### config.mk
export PLATFORM = ihp-sg13g2
export DESIGN_NAME = alu_4_bit_arbiter
export DESIGN_NICKNAME = d
export VERILOG_FILES = /design/src/rtl/alu_4_bit_arbiter.sv
export SDC_FILE = /design/constraint.sdc
export NUM_CORES = 1
export LEC_CHECK = 0
export ABC_AREA = 1
export BUFFER_PORTS_ARGS = -buffer_cell sg13g2_buf_2
export CORE_AREA = 18 18 81 84
export CTS_BUF_LIST = sg13g2_buf_8
export CTS_CLUSTER_SIZE = 6
export DETAILED_ROUTE_END_ITERATION = 12
export DIE_AREA = 0 0 99 102
export PLACE_DENSITY_LB_ADDON = 0.3
export REMOVE_ABC_BUFFERS = 1
export SLEW_MARGIN = 10
export SYNTH_ARGS = -nofsm -noshare
export SYNTH_HDL_FRONTEND = slang
export SYNTH_SLANG_ARGS = --single-unit
### constraint.sdc
create_clock -name clk -period 1.04 [get_ports clk]
set_input_delay 0 -clock clk [delete_from_list [all_inputs] [get_ports clk]]
set_output_delay 0 -clock clk [all_outputs]
set_load 0.005 [all_outputs]
### src/rtl/alu_4_bit_arbiter.sv
// Two-port arbiter in front of a shared combinational ALU; optional rsp_zero via ALU_ARB_ZERO_FLAG_EN.
// Latency: request handshake -> rsp_valid two edges later (IDLE/EXEC/RESP, one op per 3 cycles).
// Backpressure: rsp_ready low parks the FSM in RESP; no request is accepted until the response drains.
module alu_4_bit_arbiter #(
    parameter int DATA_W = 4,
    parameter int OP_W   = 3,
    parameter int RR_EN  = 1
) (
    input  logic              clk,
    input  logic              rst_n,
    input  logic              req0_valid,
    output logic              req0_ready,
    input  logic [DATA_W-1:0] req0_a,
    input  logic [DATA_W-1:0] req0_b,
    input  logic [OP_W-1:0]   req0_op,
    input  logic              req1_valid,
    output logic              req1_ready,
    input  logic [DATA_W-1:0] req1_a,
    input  logic [DATA_W-1:0] req1_b,
    input  logic [OP_W-1:0]   req1_op,
    output logic [DATA_W-1:0] alu_a,
    output logic [DATA_W-1:0] alu_b,
    output logic [OP_W-1:0]   alu_op,
    input  logic [DATA_W-1:0] alu_result,
    output logic              rsp_valid,
    input  logic              rsp_ready,
    output logic [DATA_W-1:0] rsp_data,
    output logic              rsp_id
`ifdef ALU_ARB_ZERO_FLAG_EN
    ,
    output logic              rsp_zero
`endif
);

    typedef enum logic [1:0] {IDLE, EXEC, RESP} state_t;

    state_t state, state_nxt;
    logic   rr_ptr;
    logic   grant0, grant1;
    logic   accept0, accept1;

    // rr_ptr only matters when both ports contend; a lone requester always wins
    always_comb begin
        grant0 = 1'b0;
        grant1 = 1'b0;
        if (req0_valid && req1_valid) begin
            if ((RR_EN != 0) && rr_ptr) grant1 = 1'b1;
            else                        grant0 = 1'b1;
        end else if (req0_valid) begin
            grant0 = 1'b1;
        end else if (req1_valid) begin
            grant1 = 1'b1;
        end
    end

    assign req0_ready = (state == IDLE) && grant0;
    assign req1_ready = (state == IDLE) && grant1;
    assign accept0    = req0_valid && req0_ready;
    assign accept1    = req1_valid && req1_ready;

    always_comb begin
        state_nxt = state;
        case (state)
            IDLE:    if (accept0 || accept1) state_nxt = EXEC;
            EXEC:    state_nxt = RESP;
            RESP:    if (rsp_ready) state_nxt = IDLE;
            default: state_nxt = IDLE;
        endcase
    end

    always_ff @(posedge clk or negedge rst_n) begin
        if (!rst_n) begin
            state     <= IDLE;
            rr_ptr    <= 1'b0;
            alu_a     <= '0;
            alu_b     <= '0;
            alu_op    <= '0;
            rsp_valid <= 1'b0;
            rsp_data  <= '0;
            rsp_id    <= 1'b0;
`ifdef ALU_ARB_ZERO_FLAG_EN
            rsp_zero  <= 1'b0;
`endif
        end else begin
            state <= state_nxt;
            case (state)
                IDLE: begin
                    if (accept0) begin
                        alu_a  <= req0_a;
                        alu_b  <= req0_b;
                        alu_op <= req0_op;
                        rsp_id <= 1'b0;
                    end else if (accept1) begin
                        alu_a  <= req1_a;
                        alu_b  <= req1_b;
                        alu_op <= req1_op;
                        rsp_id <= 1'b1;
                    end
                end
                EXEC: begin
                    rsp_data  <= alu_result;
                    rsp_valid <= 1'b1;
`ifdef ALU_ARB_ZERO_FLAG_EN
                    rsp_zero  <= (alu_result == '0);
`endif
                end
                RESP: begin
                    if (rsp_ready) begin
                        rsp_valid <= 1'b0;
                        if (RR_EN != 0) rr_ptr <= ~rsp_id;
                    end
                end
                default: ;
            endcase
        end
    end

endmodule

* After elaboration in Yosys (flattened, before gate mapping)
Cells that the tools add are included.
** Storage, ports and cells
- Register bits after elaboration :: 20
- Word-level logic and storage cells :: 46
** Cells by class
- Muxes and demuxes :: 20
- Equal/unequal tests :: 4
- Reductions and logical operators :: 13
- Bitwise gates (word level) :: 1
** Operators by type and width (count)
- $mux 4 :: 4
- $mux 1 :: 10
- $reduce_and 2->1 :: 4
- $mux 3 :: 2
- $pmux 2 s3 :: 1
- $logic_and 1x1->1 :: 5
- $mux 2 :: 2
- $reduce_bool 2->1 :: 2
- $eq 2x1->1 const B :: 1
- $eq 2x2->1 const B :: 1
- $logic_not 2->1 :: 1
- $ne 2x1->1 const B :: 1
- $ne 2x2->1 const B :: 1
- $pmux 1 s2 :: 1
- $logic_or 1x1->1 :: 1
- $not 1->1 :: 1

* Longest topological paths before layout
Gate-level depths: netlist (run 1).
- Depth after elaboration :: 8
- Depth in mapped cells :: 7
- Depth with buffers taken out :: 6

* Worst setup path before layout (run 1)
No wires, ideal clock.
- Path type :: flip-flop to flip-flop
- Start point :: reg state[1]
- End point :: reg alu_a[3]
- Library setup time :: 0.118 ns
- Period minus slack after synthesis :: 0.809 ns
- Stages on the path, launching flop included :: 8
- Data required time :: 0.922 ns
- Arrival time :: 0.691 ns
- Path slack :: 0.231 ns
- Cell sequence :: dfrbpq_1 nor2_2 nand3_1 buf_1 buf_2 nand2_1 nand3_1 nand2_1
** On the way
- Cells in the longest elaborated chain, start to end :: 5
- Elaborated cells on any way between the ends :: 8
- Those cells by class :: mux: 1; reduce/logical: 7
** RTL lines
- start, declared :: line 37 : state_t state, state_nxt;
- start signal, assigned :: line 85 : state <= state_nxt;
- $logic_not 2->1 * :: line 56, 57, 86
- $logic_and 1x1->1 (on tied branches) :: line 56, 57
- $logic_and 1x1->1 (on tied branches) :: line 58, 59
- $reduce_bool 2->1 (no line)
- $reduce_and 2->1 (no line)
- end signal, assigned :: line 89 : alu_a <= req0_a;
- end signal, assigned :: line 94 : alu_a <= req1_a;
- end, declared :: line 21 : output logic [DATA_W-1:0] alu_a,
Every way passes the cells marked *; elsewhere a longest branch is shown, timed or not.
A chain may end at the register's enable or synchronous reset.

* Final worst setup path (run 1)
- Start point :: reg state[1]
- End point :: reg alu_op[0]
** On the way
- Cells in the longest elaborated chain, start to end :: 5
- Elaborated cells on any way between the ends :: 8
- Those cells by class :: mux: 1; reduce/logical: 7
** RTL lines
- $logic_not 2->1 * :: line 56, 57, 86
- $logic_and 1x1->1 (on tied branches) :: line 56, 57
- $logic_and 1x1->1 (on tied branches) :: line 58, 59
- $reduce_bool 2->1 (no line)
- $reduce_and 2->1 (no line)
- end signal, assigned :: line 91 : alu_op <= req0_op;
- end signal, assigned :: line 96 : alu_op <= req1_op;
- end, declared :: line 23 : output logic [OP_W-1:0] alu_op,
Marked as above.

==> results of run 1 <==
[registers in the layout (all words and copies together) (netlist names)]
signal and count:
alu_a 4, alu_b 4, alu_op 3, rr_ptr 1, rsp_data 4, rsp_id 1, rsp_valid 1, state 2
[power groups by stage]
| stage | Combinational, mW | Clock (mW) | Sequential, mW |
|---|---|---|---|
| after floorplan | 0.511 | 0 | 1.69 |
| after global placement | 1.01 | 0 | 1.70 |
| after detailed placement | 1.02 | 0 | 1.71 |
| after CTS | 1.03 | 0.555 | 1.71 |
| after global routing | 1.18 | 0.589 | 1.74 |
| final | 1.04 | 0.544 | 1.70 |
[synthesized netlist by cell type]
| library cell | instances |
|---|---|
| buf_1 | 3 |
| nor2b_1 | 1 |
| nor2_2 | 1 |
| nand2_2 | 1 |
| buf_8 | 1 |
| dfrbpq_1 | 20 |
| o21ai_1 | 3 |
| nand2b_1 | 2 |
| inv_1 | 28 |
| a21oi_1 | 2 |
| mux2_1 | 4 |
| buf_2 | 3 |
| nand3_1 | 35 |
| nand2_1 | 25 |
[path summary, 6_finish.rpt]
kind | from | end | slack [ns] | cells past startpoint
setup / recovery | state[1] | alu_op[0] | 0.13 | 7
hold / removal | rsp_ready | state[1] | 0.02 | 2
setup reg to reg | state[1] | alu_op[0] | 0.13 | 7
hold reg to reg | alu_b[0] | alu_b[0] | 0.30 | 2
max in group asynchronous | rst_n | alu_b[1] | 0.66 | 2
min in group asynchronous | rst_n | state[0] | 0.08 | 1
[routing by layer]
metal,part of all wire (%),wire length [µm],vias up
Metal5,0,0,-
Metal4,1.1,43,0
Metal3,44,1770,12
Metal2,55,2200,421
Metal1,-,-,547
[critical path, cell delays in order (launching register included)]
cell	delay [ns]
dfrbpq_1	0.19
nor2_2	0.09
nand3_1	0.10
buf_4	0.10
nand2_2	0.06
buf_4	0.12
nand3_1	0.08
nand2_1	0.05
[cells by family after synthesis]
kind of cell    count (synthesis)  synth area share (%)
simple gates                   65                  29.3
mux                             4                  3.88
flops                          20                  52.4
compound gates                  5                  2.42
buf+inv                        35                  12.0
[timing repair]
action / CTS / global route
hold buffers: 0 / 0
endpoints found under the setup margin: 0 / 11
setup buffers: 0 / 2
hold endpoints to repair: 0 / 0
resized for setup: 0 / 1
[through the flow]
step | util, % | total power, mW
floorplan | - | 2.20
global placement | 58.6 | 2.71
global route | 62.1 | 3.51
finish | 62.1 | 3.29
detailed placement | 58.6 | 2.74
CTS | 61.5 | 3.30
[layout make-up]
type,count,area share (%)
clock buffers,5,4.74
inverters,28,6.12
flip-flops and latches,20,39.4
multi-input cells,74,26.7
repair buffers,64,23.0
==> impl_metrics.py, run 1 <==
metrics = {
    "pwr": {
        "p_clk_share_pct": 16.5,
        "p_leak_nw": 109,
        "p_switching_uw": 834,
        "pwr-share-comb_pct": 31.7,
        "swShare_pct": 25.3,
        "intPower_mw": 2.46,
        "power.density_nw_per_um2": 1320,
        "power_frac_seq_pct": 51.7,
        "vdd_drop_max_mv": 14.8,
    },
    "finish": {
        "final_cells": 191,
        "multiInputGateArea_um2": 666,
        "area_delta_synth_final_pct": 33.1,
        "seq_area_um2": 980,
        "layout_commonest_cell": "buf_2",
        "layout_common_cells": "buf_2 (52), nand3_1 (35), inv_1 (28)",
        "fill_cells": 222,
        "diodes": 0,
        "drive_gt1_share_pct": 31.9,
        "final_nets": 224,
        "stdcell_area_um2": 2490,
    },
    "timing": {
        "layout_min_cycle_time_ns": 0.910,
        "rsz0062_at_grt": "no",
        "skew_ns": 0.00189,
        "final-setup-viol-count": 0,
        "setup_tns_ns": 0,
        "finalHoldViolations": 0,
        "relSlewSlack_pct": 91.1,
        "slew_violations": 0,
        "worst_pin_slew_ns": 0.224,
        "drv_fanout": 0,
        "max_freq_ghz": 1.10,
        "period_share_pct": 87.5,
        "hold_slack_ns": 0.0162,
        "fin_ws_ns": 0.130,
    },
    "routing": {
        "firstDrtPassIters": 4,
        "vias_per_cell": 5.13,
        "vias": 980,
        "drc": 0,
        "drt_wl_total_um": 4020,
        "drt_iter0_drc": 55,
        "postRouteAntennaNets": 0,
        "wl_per_cell_um": 21.0,
    },
    "global_routing": {
        "grt_busiest_layer": "Metal2",
        "grt_max_degree": 9,
        "track_usage_pct": 5.86,
        "grt-ovfl-total": 0,
        "grt_use_metal3_pct": 9.55,
        "grt_util_metal2_pct": 14.3,
        "grt_pass1_wl_um": 6410,
        "first_global_vias": 1075,
        "antenna_found_initial": 0,
        "metal4_usage_pct": 0,
    },
    "floorplanning": {
        "die_w_um": 99,
        "die_area_um2": 10100,
        "die_h_um": 102,
        "initial_core_util_pct": 46.7,
        "num_rows": 17,
        "io_pins": 50,
        "core-area_um2": 4010,
        "nWellTaps": 0,
    },
    "synth": {
        "yosys_warnings": 1,
        "synth_seq_cells": 20,
        "yosys.area.top_type": "dfrbpq_1",
        "synthCells": 129,
        "synth_cell_types": 14,
        "synth.top_cell.area_share_pct": 52.4,
        "synth.area.top_cells": "dfrbpq_1 (52%), nand3_1 (17%), nand2_1 (9.7%), inv_1 (8.1%), mux2_1 (3.9%)",
        "postSynthAreaPerCell_um2": 14.5,
        "yosysSeqAreaShare_pct": 52.4,
        "synth_area_um2": 1870,
    },
    "clocking": {
        "cts_tree": "done",
        "cts.sinks": 20,
        "numCtsBuffers": 5,
        "root_buffer": "buf_8",
        "clk-insertion-delay-late_ns": 0.14,
        "cts.path.max_buffers": 2,
        "htreeDepth": 2,
        "path_clk_slew_ns": 0.03,
    },
    "setup_path": {
        "cp_max_fo": 8,
        "required_ns": 1.06,
        "setup.worst_path.class": "flip-flop to flip-flop",
        "startpoint_type": "flip-flop",
        "cp.arrival_ns": 0.93,
        "cp-end-kind": "flip-flop",
    },
    "placement": {
        "placed_cells": 184,
        "port_buffers": 49,
        "dpl-instance-area_um2": 2350,
        "gp_congestion": 0.531,
        "place_ws_ns": 0.0234,
        "dpl.hpwl_um": 3300,
    },
    "run": {
        "max-cap-violations": 0,
    },
    "hold_path": {
        "hold_class": "primary input to flip-flop",
    },
    "outcome": {
        "status": "completed",
    },
}
(Power assumes the default switching activity.)
==> run 2: changes to the inputs <==
- MAX_ROUTING_LAYER: unset -> Metal4
==> impl_metrics.py, run 2 (synthesis gave the netlist of run 1 again) <==
metrics = {
    "clocking": {
        "numCtsBuffers": 5,
        "cts.sinks": 20,
        "htreeDepth": 2,
        "cts.path.max_buffers": 2,
        "cts_tree": "done",
        "path_clk_slew_ns": 0.03,
        "cts_hold_buf": 0,
        "clk-insertion-delay-late_ns": 0.14,
        "root_buffer": "buf_8",
    },
    "routing": {
        "postRouteAntennaNets": 0,
        "drt_iter0_drc": 56,
        "vias": 992,
        "firstDrtPassIters": 4,
        "wl_per_cell_um": 21.0,
        "drt_wl_total_um": 4000,
        "vias_per_cell": 5.19,
        "drc": 0,
    },
    "setup_path": {
        "r2r-end": "alu_op[0]",
        "critical_path_depth": 7,
        "cp-end-kind": "flip-flop",
        "critical_path.max_stage_delay_ns": 0.19,
        "critical_path.cell_chain": "nor2_2 > nand3_1 > buf_4 > nand2_2 > buf_4 > nand3_1 > nand2_1",
        "cp_max_fo": 8,
        "reg2reg_slack_ns": 0.13,
        "r2r_start": "state[1]",
        "crit_slowest_cell": "dfrbpq_1",
        "critPathCapture": "alu_op[0]",
        "critPathBufInv": 2,
        "crit_start": "state[1]",
        "startpoint_type": "flip-flop",
        "cp.arrival_ns": 0.93,
        "required_ns": 1.06,
        "reg2reg_depth": 7,
        "setup.worst_path.class": "flip-flop to flip-flop",
        "critPathTopFamily": "simple AND/OR/NAND/NOR gates",
    },
    "floorplanning": {
        "die_h_um": 102,
        "initial_core_util_pct": 46.7,
        "die_area_um2": 10100,
        "core-area_um2": 4010,
        "io_pins": 50,
        "die_w_um": 99,
        "num_rows": 17,
        "nWellTaps": 0,
    },
    "run": {
        "max-cap-violations": 0,
    },
    "placement": {
        "placed_cells": 184,
        "gp_congestion": 0.663,
        "dpl.hpwl_um": 3300,
        "place_ws_ns": 0.0234,
        "port_buffers": 49,
        "dpl-instance-area_um2": 2350,
    },
    "timing": {
        "layout_min_cycle_time_ns": 0.910,
        "drv_fanout": 0,
        "rsz0062_at_grt": "no",
        "skew_ns": 0.00214,
        "slew_violations": 0,
        "max_freq_ghz": 1.10,
        "period_share_pct": 87.5,
        "finalHoldViolations": 0,
        "fin_ws_ns": 0.130,
        "relSlewSlack_pct": 91.1,
        "final-setup-viol-count": 0,
        "worst_pin_slew_ns": 0.224,
        "setup_tns_ns": 0,
    },
    "pwr": {
        "vdd_drop_max_mv": 14.8,
        "power_mw": 3.29,
        "power.density_nw_per_um2": 1320,
        "p_leak_nw": 109,
    },
    "finish": {
        "final_cells": 191,
        "layout_commonest_cell": "buf_2",
        "diodes": 0,
        "fill_cells": 222,
        "layout_common_cells": "buf_2 (52), nand3_1 (35), inv_1 (28)",
        "area_delta_synth_final_pct": 33.1,
        "final_nets": 224,
        "stdcell_area_um2": 2490,
        "drive_gt1_share_pct": 31.9,
        "top_regs": "alu_a x4, alu_b x4, rsp_data x4",
    },
    "global_routing": {
        "grt-ovfl-total": 0,
        "grt_pass1_wl_um": 6410,
        "antenna_found_initial": 0,
        "track_usage_pct": 8.11,
        "grt_max_degree": 9,
        "first_global_vias": 1081,
    },
    "hold_path": {
        "hold_class": "primary input to flip-flop",
    },
    "outcome": {
        "status": "completed",
    },
}
[run 2: cell counts in the layout (fill, tap and decap cells not counted)]
No cell type changed its count.
[run 2: timing repair]
action                     CTS  global route
setup endpoints to repair    0            11
gates resized for setup      0             1
setup buffers                0             2
[run 2: layout make-up]
class	count	area (µm²)	area share, %
sequential	20	980	39.4
inverter	28	152	6.12
multi-input combinational	74	666	26.7
clock buffer	5	118	4.74
timing repair buffer	64	573	23.0
[run 2: per-stage QoR]
| step | hold slack, ns | utilization, % |
|---|---|---|
| after detailed placement | 0.161 | 58.6 |
| after CTS | 0.0150 | 61.5 |
| after global routing | 0.0344 | 62.1 |
| final | 0.0151 | 62.1 |
| after global placement | 0.165 | 58.6 |
| after floorplan | 0.0814 | - |
[run 2: how the worst min path moves through the flow]
stage | slack (ns) | endpoint | from | cells after the start
after floorplan | 0.08 | state[1] | rsp_ready | 1
after global placement | 0.16 | state[1] | rsp_ready | 2
after detailed placement | 0.16 | state[1] | rsp_ready | 2
after CTS | 0.02 | state[1] | rsp_ready | 2
after global routing | 0.03 | state[1] | rsp_ready | 2
final | 0.02 | state[1] | rsp_ready | 2
[run 2: layer usage]
| layer | wire length (µm) | track usage, % | up-vias | share of wire (%) |
|---|---|---|---|---|
| Metal5 | 0 | - | - | 0 |
| Metal2 | 2160 | 14.4 | 426 | 54 |
| Metal4 | 65 | 0 | 0 | 1.6 |
| Metal1 | - | - | 547 | - |
| Metal3 | 1780 | 9.51 | 19 | 44 |
[run 2: report_power, final]
part / internal, mW / switching [mW]
Combinational: 0.531 / 0.512
Sequential: 1.57 / 0.128
Clock: 0.354 / 0.192
Total: 2.46 / 0.833
==> run 3: changes to the inputs <==
==> constraint.sdc (replaced) <==
create_clock -name clk -period 1.04 [get_ports clk]
set_input_delay 0.26 -clock clk [delete_from_list [all_inputs] [get_ports clk]]
set_output_delay 0.26 -clock clk [all_outputs]
set_load 0.005 [all_outputs]
==> impl_metrics.py, run 3 (synthesis gave the netlist of run 1 again) <==
metrics = {
    "global_routing": {
        "grt-ovfl-total": 0,
        "grt_max_degree": 9,
        "first_global_vias": 1050,
        "grt_pass1_wl_um": 6620,
        "antenna_found_initial": 0,
        "track_usage_pct": 8.52,
    },
    "clocking": {
        "path_clk_slew_ns": 0.03,
        "cts_hold_buf": 0,
        "numCtsBuffers": 5,
        "cts_tree": "done",
        "cts.sinks": 20,
        "root_buffer": "buf_8",
        "clk-insertion-delay-late_ns": 0.14,
        "htreeDepth": 2,
        "cts.path.max_buffers": 2,
    },
    "timing": {
        "slew_violations": 0,
        "max_freq_ghz": 1.04,
        "rsz0062_at_grt": "no",
        "period_share_pct": 92.7,
        "worst_pin_slew_ns": 0.199,
        "fin_ws_ns": 0.0755,
        "layout_min_cycle_time_ns": 0.964,
        "drv_fanout": 0,
        "finalHoldViolations": 0,
        "final-setup-viol-count": 0,
        "relSlewSlack_pct": 92.0,
        "skew_ns": 0.00215,
    },
    "finish": {
        "layout_common_cells": "buf_2 (56), nand3_1 (35), inv_1 (27)",
        "fin_util_pct": 62.6,
        "stdcell_area_um2": 2510,
        "final_nets": 224,
        "diodes": 0,
        "area_delta_synth_final_pct": 34.2,
        "drive_gt1_share_pct": 35.6,
        "top_regs": "alu_a x4, alu_b x4, rsp_data x4",
        "final_cells": 191,
        "layout_commonest_cell": "buf_2",
        "fill_cells": 221,
    },
    "placement": {
        "place_ws_ns": 0.0212,
        "dpl-instance-area_um2": 2360,
        "port_buffers": 49,
        "gp_congestion": 0.658,
        "dpl.hpwl_um": 3350,
        "placed_cells": 184,
    },
    "routing": {
        "drt_wl_total_um": 4190,
        "drc": 0,
        "postRouteAntennaNets": 0,
        "firstDrtPassIters": 4,
        "vias": 985,
        "vias_per_cell": 5.16,
        "wl_per_cell_um": 22.0,
        "drt_iter0_drc": 42,
    },
    "floorplanning": {
        "die_w_um": 99,
        "initial_core_util_pct": 46.7,
        "nWellTaps": 0,
        "io_pins": 50,
        "core-area_um2": 4010,
        "die_area_um2": 10100,
        "num_rows": 17,
        "die_h_um": 102,
    },
    "pwr": {
        "p_leak_nw": 109,
        "vdd_drop_max_mv": 9.26,
        "power.density_nw_per_um2": 1320,
    },
    "setup_path": {
        "startpoint_type": "flip-flop",
        "required_ns": 0.78,
        "cpMostUsedCell": "buf_2",
        "critical_path.cell_chain": "nor2_2 > nand3_1 > buf_2 > inv_2 > buf_2",
        "setup.worst_path.class": "flip-flop to output pin",
        "cp_max_fo": 3,
        "critical_path.max_stage_delay_ns": 0.19,
        "critPathTopFamily": "buffers and inverters",
        "cp-end-kind": "output pin",
        "cp.arrival_ns": 0.70,
        "crit_slowest_cell": "dfrbpq_2",
        "critPathBufInv": 3,
    },
    "hold_path": {
        "hold_class": "primary input to flip-flop",
    },
    "outcome": {
        "status": "completed",
    },
    "run": {
        "max-cap-violations": 0,
    },
}
-- run 3: per-stage QoR --
step | setup TNS, ns | hold slack (ns) | power, mW
global route | 0 | 0.279 | 3.54
detailed placement | 0 | 0.294 | 2.77
floorplan | -4.34 | 0.286 | 2.20
global placement | 0 | 0.290 | 2.73
CTS | 0 | 0.275 | 3.35
finish | 0 | 0.280 | 3.32
-- run 3: final timing paths --
path | slack, ns | end | startpoint | cells after the start
worst min register to register | 0.30 | alu_b[2] | alu_b[2] | 2
worst max register to register | 0.12 | alu_a[0] | rr_ptr | 8
min in group asynchronous | 0.34 | alu_b[1] | rst_n | 1
worst min-delay path | 0.28 | state[1] | rsp_ready | 2
worst max-delay path | 0.08 | req0_ready | state[1] | 5
max in group asynchronous | 0.49 | alu_b[0] | rst_n | 2
-- run 3: timing repair --
item                                    in CTS  in global routing
setup buffers                                2                  0
resized for setup                            0                  4
endpoints found under the setup margin       2                  2
pin swaps                                    2                  2
-- run 3: final cells by class --
cell class,count,area [µm²],area share (%)
multi-input combinational,74,666,26.5
inverter,28,154,6.14
clock buffer,5,118,4.70
timing repair buffer,64,590,23.5
sequential,20,983,39.2
-- run 3: report_power, final --
part | internal, mW | total, mW | switching (mW)
clock | 0.353 | 0.547 | 0.193
combinational | 0.554 | 1.07 | 0.515
sequential | 1.58 | 1.71 | 0.129
total | 2.49 | 3.32 | 0.837
-- run 3: routing by layer --
| metal | track usage [%] | wire length (µm) | vias up |
|---|---|---|---|
| Metal1 | - | - | 546 |
| Metal2 | 16.5 | 2360 | 419 |
| Metal4 | 0.141 | 90 | 0 |
| Metal5 | - | 0 | - |
| Metal3 | 8.81 | 1740 | 20 |
